**src/rtl/connect_net_skid.sv**
```systemverilog
// Registered valid/ready pipeline stage with a one-entry skid register, placed
// upstream of a pass-through net; also reports occupancy and a wrapping transfer count.
module connect_net_skid #(
  parameter int WIDTH     = 32,
  parameter int CNT_WIDTH = 16
) (
  input  logic                 clk,
  input  logic                 rst,
  input  logic [WIDTH-1:0]     in_data,
  input  logic                 in_valid,
  output logic                 in_ready,
  output logic [WIDTH-1:0]     out_data,
  output logic                 out_valid,
  input  logic                 out_ready,
  output logic [1:0]           count,
  output logic [CNT_WIDTH-1:0] xfer_count
);

  // Encoding doubles as the occupancy value driven on count.
  typedef enum logic [1:0] {
    EMPTY = 2'd0,
    ONE   = 2'd1,
    FULL  = 2'd2
  } state_t;

  state_t           state;
  logic [WIDTH-1:0] skid;
  logic             in_xfer;
  logic             out_xfer;

  assign in_xfer  = in_valid & in_ready;
  assign out_xfer = out_valid & out_ready;
  assign count    = state;

  // out_data is the main register; in_ready and out_valid are registered
  // from the next state so no path from out_ready reaches in_ready.
  always_ff @(posedge clk or posedge rst) begin
    if (rst) begin
      state      <= EMPTY;
      in_ready   <= 1'b0;
      out_valid  <= 1'b0;
      out_data   <= '0;
      skid       <= '0;
      xfer_count <= '0;
    end else begin
      if (out_xfer) begin
        xfer_count <= xfer_count + CNT_WIDTH'(1);
      end
      in_ready <= 1'b1;
      case (state)
        EMPTY: begin
          if (in_xfer) begin
            out_data  <= in_data;
            out_valid <= 1'b1;
            state     <= ONE;
          end
        end
        ONE: begin
          if (in_xfer && !out_xfer) begin
            skid     <= in_data;
            in_ready <= 1'b0;
            state    <= FULL;
          end else if (in_xfer) begin
            out_data <= in_data;
          end else if (out_xfer) begin
            out_valid <= 1'b0;
            state     <= EMPTY;
          end
        end
        FULL: begin
          if (out_xfer) begin
            out_data <= skid;
            state    <= ONE;
          end else begin
            in_ready <= 1'b0;
          end
        end
        default: begin
          out_valid <= 1'b0;
          state     <= EMPTY;
        end
      endcase
    end
  end

endmodule
```
**config.mk**
```make
export PLATFORM = ihp-sg13g2
export DESIGN_NAME = connect_net_skid
export DESIGN_NICKNAME = d
export VERILOG_FILES = /design/src/rtl/connect_net_skid.sv
export SDC_FILE = /design/constraint.sdc
export NUM_CORES = 1
export LEC_CHECK = 0
export BUFFER_PORTS_ARGS = -buffer_cell sg13g2_buf_1
export CORE_MARGIN = 30
export CORE_UTILIZATION = 55
export CTS_BUF_LIST = sg13g2_buf_4 sg13g2_buf_8
export DETAILED_ROUTE_END_ITERATION = 8
export GPL_ROUTABILITY_DRIVEN = 0
export PLACE_DENSITY_LB_ADDON = 0.25
export SYNTH_ARGS = -nofsm -noshare
export SYNTH_HDL_FRONTEND = slang
export SYNTH_SLANG_ARGS = --single-unit
```
**constraint.sdc**
```tcl
create_clock -name clk -period 2.51 [get_ports clk]
set_input_delay 0.3765 -clock clk [delete_from_list [all_inputs] [get_ports clk]]
set_output_delay 0.3765 -clock clk [all_outputs]
set_load 0.005 [all_outputs]
```
==> metrics.txt <==
Initial DRC Count 80; post-synthesis instance total 250; drt wl/cell 30.1 µm; vias in the first global route 2443; failing checks fanout limit; final HPWL from detailed placement 9.23 mm; post-synthesis net count 286; worst min path class in -> reg; flops & latches, synth 84; Worst Skew 0.00550 ns; sw frac between 10% and 20%; total CTS buffers 17; DR WL Metal3 5.20 mm; dominant synthesized flop cell dfrbpq_1; design area 7800 µm²; average vias per placed instance 5.75; Worst setup SP type register; routed wire length 11.5 mm; Max Cap Viol 0; Clock Sink Count 84; crit-path max FO 8; Worst-Skew Late Latency ~0.34 ns; # rows 29; Internal 2.31 mW; Sw Pwr 0.366 mW; Cell Count Post-Placement ~350; final antenna diode count 0; die height ~170 µm; CTS clk-pin slew, worst paths 0.03 ns; drt first pass iters 4; Crit path arrival time 1.64 ns; R2R Path Start count[1]$_DFFE_PP0P_; Final setup violation count 0; Starting Density 55.6%; register area share after synthesis 61.7%; post-cts resize count 0; Die ar. 29000 µm²; maximum clock rate 702 MHz; pin count of the biggest net entering global routing 17; chip width 170 µm; PortBufs 87; status complete, but fails checks; Required @ worst endpoint between 2 and 3 ns; IO Count 88; Setup crit start count[1]$_DFFE_PP0P_; Area growth syn-to-layout 16.8%; area of the mapped netlist 6670 µm²; Synth cell types 25; NumNets Final between 400 and 500; initial antenna violation count 0; setup ws final between 1 and 1.5 ns; All-Layer GR Usage 5.54%; worst-margin pin slew 0.259 ns; setup_tns 0 ns; total power draw 2.68 mW; antenna-violating nets left 0; period utilization a little under three fifths; layout cell share with drive strength beyond 1 5.76%; synth top area cells dfrbpq_1, mux2_1, xnor2_1; RSZ-0062 raised after global routing no; top-count cell post-synth mux2_1; final core occ around two thirds; Combinational Power Share 1.4%; Pins Over Slew Limit 0; critical path type reg -> reg; hold_sp in_data[11]; clock power share 31.2%; global-route wire length before repair 17.3 mm; H-tree depth 4; Slew HR between 80 and 90%; postcts setup bufs 0; area share of the largest cell type after synthesis 61.7%; Setup crit end kind register; Final Hold Viols 0; CTS tree done; Syn. warnings 1; GRT Residual Overflow 0; core area about 12000 µm²; Vias around 2200; clock buffer depth 2; synth cell count leaders mux2_1, dfrbpq_1, nand2_1, xnor2_1; root buffer cell buf_4; Metal4 WL about 68 µm; post-detailed-placement cell area ~7300 µm²; Tap Count 0; wl on Metal2 6.22 mm; drt drc 0; Final Hold Slack 0.240 ns; CTS Hold Bufs 0; syn_area_per_cell 26.7 µm²; DP Worst Slack 0.857 ns; Tmin final 1.43 ns; cell taking the most area after synthesis dfrbpq_1; sequential power share 67.4%; Leak 311 nW; PwrDens 343 nW/µm²; Finished Layout Cells 382; VDD IR max 3.48 mV; pins over their fanout limit 1
## power by group through the flow
stage               Combinational, mW  Sequential, mW  Clock [mW]
floorplan                      0.0125            1.83           0
global placement               0.0377            1.82           0
detailed placement             0.0378            1.82           0
CTS                            0.0380            1.80       0.854
global route                   0.0422            1.80       0.908
finish                         0.0373            1.81       0.834
## final timing paths
path                                               to  slack (ns)  cells past startpoint
min reg2reg                xfer_count[15]$_DFFE_PP0P_        0.29                      1
min in group asynchronous        skid[23]$_DFFE_PP0P_        0.32                      2
max in group asynchronous        count[0]$_DFFE_PP0P_        1.65                      4
max reg2reg                  out_data[17]$_DFFE_PP0P_        1.08                      6
max                          out_data[17]$_DFFE_PP0P_        1.08                      6
min                              skid[11]$_DFFE_PP0P_        0.24                      2
## cell families after synthesis
kind of cell / synth area share (%)
buffers and inverters: 2.50
AOI/OAI and AO/OA: 0.625
DFF: 61.7
muxes: 26.1
xor gates and xnor gates: 3.48
and+or+nand+nor: 5.63
## worst max-delay path: stages, from the launching register on
cell and delay [ns]:
dfrbpq_1 0.25, nand3b_1 0.11, a21oi_1 0.09, a21oi_2 0.24
buf_1 0.21, buf_1 0.21, mux2_1 0.20
## layer usage
metal	global-route usage [%]	share of wire, %	up-vias
Metal5	0	0	-
Metal4	0	0.59	0
Metal3	8.95	45	14
Metal2	13.7	54	970
Metal1	-	-	1211
## final cells by class
| class | instances | area (µm²) |
|---|---|---|
| fill | 558 | 4200 |
| timing repair buffer | 114 | 827 |
| sequential | 84 | 4120 |
| clock inverter | 12 | 65.3 |
| clock buffer | 17 | 392 |
| inverter | 1 | 5.44 |
| multi-input combinational | 154 | 2390 |
## cell usage in the layout (no fill, tap or decap)
cell type / instances
a21oi_1: 2
a21oi_2: 1
and2_1: 1
and3_1: 2
and4_1: 1
buf_1: 114
buf_4: 1
buf_8: 16
dfrbpq_1: 84
inv_1: 13
mux2_1: 96
nand2_1: 9
nand2b_1: 1
nand3_1: 7
nand3b_1: 2
nand4_1: 3
nor2_1: 4
nor2_2: 2
nor3_1: 1
nor4_2: 2
o21ai_1: 1
or2_1: 3
xnor2_1: 9
xor2_1: 7
## flip-flops by register name, summed over array words and instances, names as in the netlist
name	cells
skid	32
out_valid	1
out_data	32
count	2
xfer_count	16
in_ready	1
No activity file was read; power rests on OpenSTA's default activity.
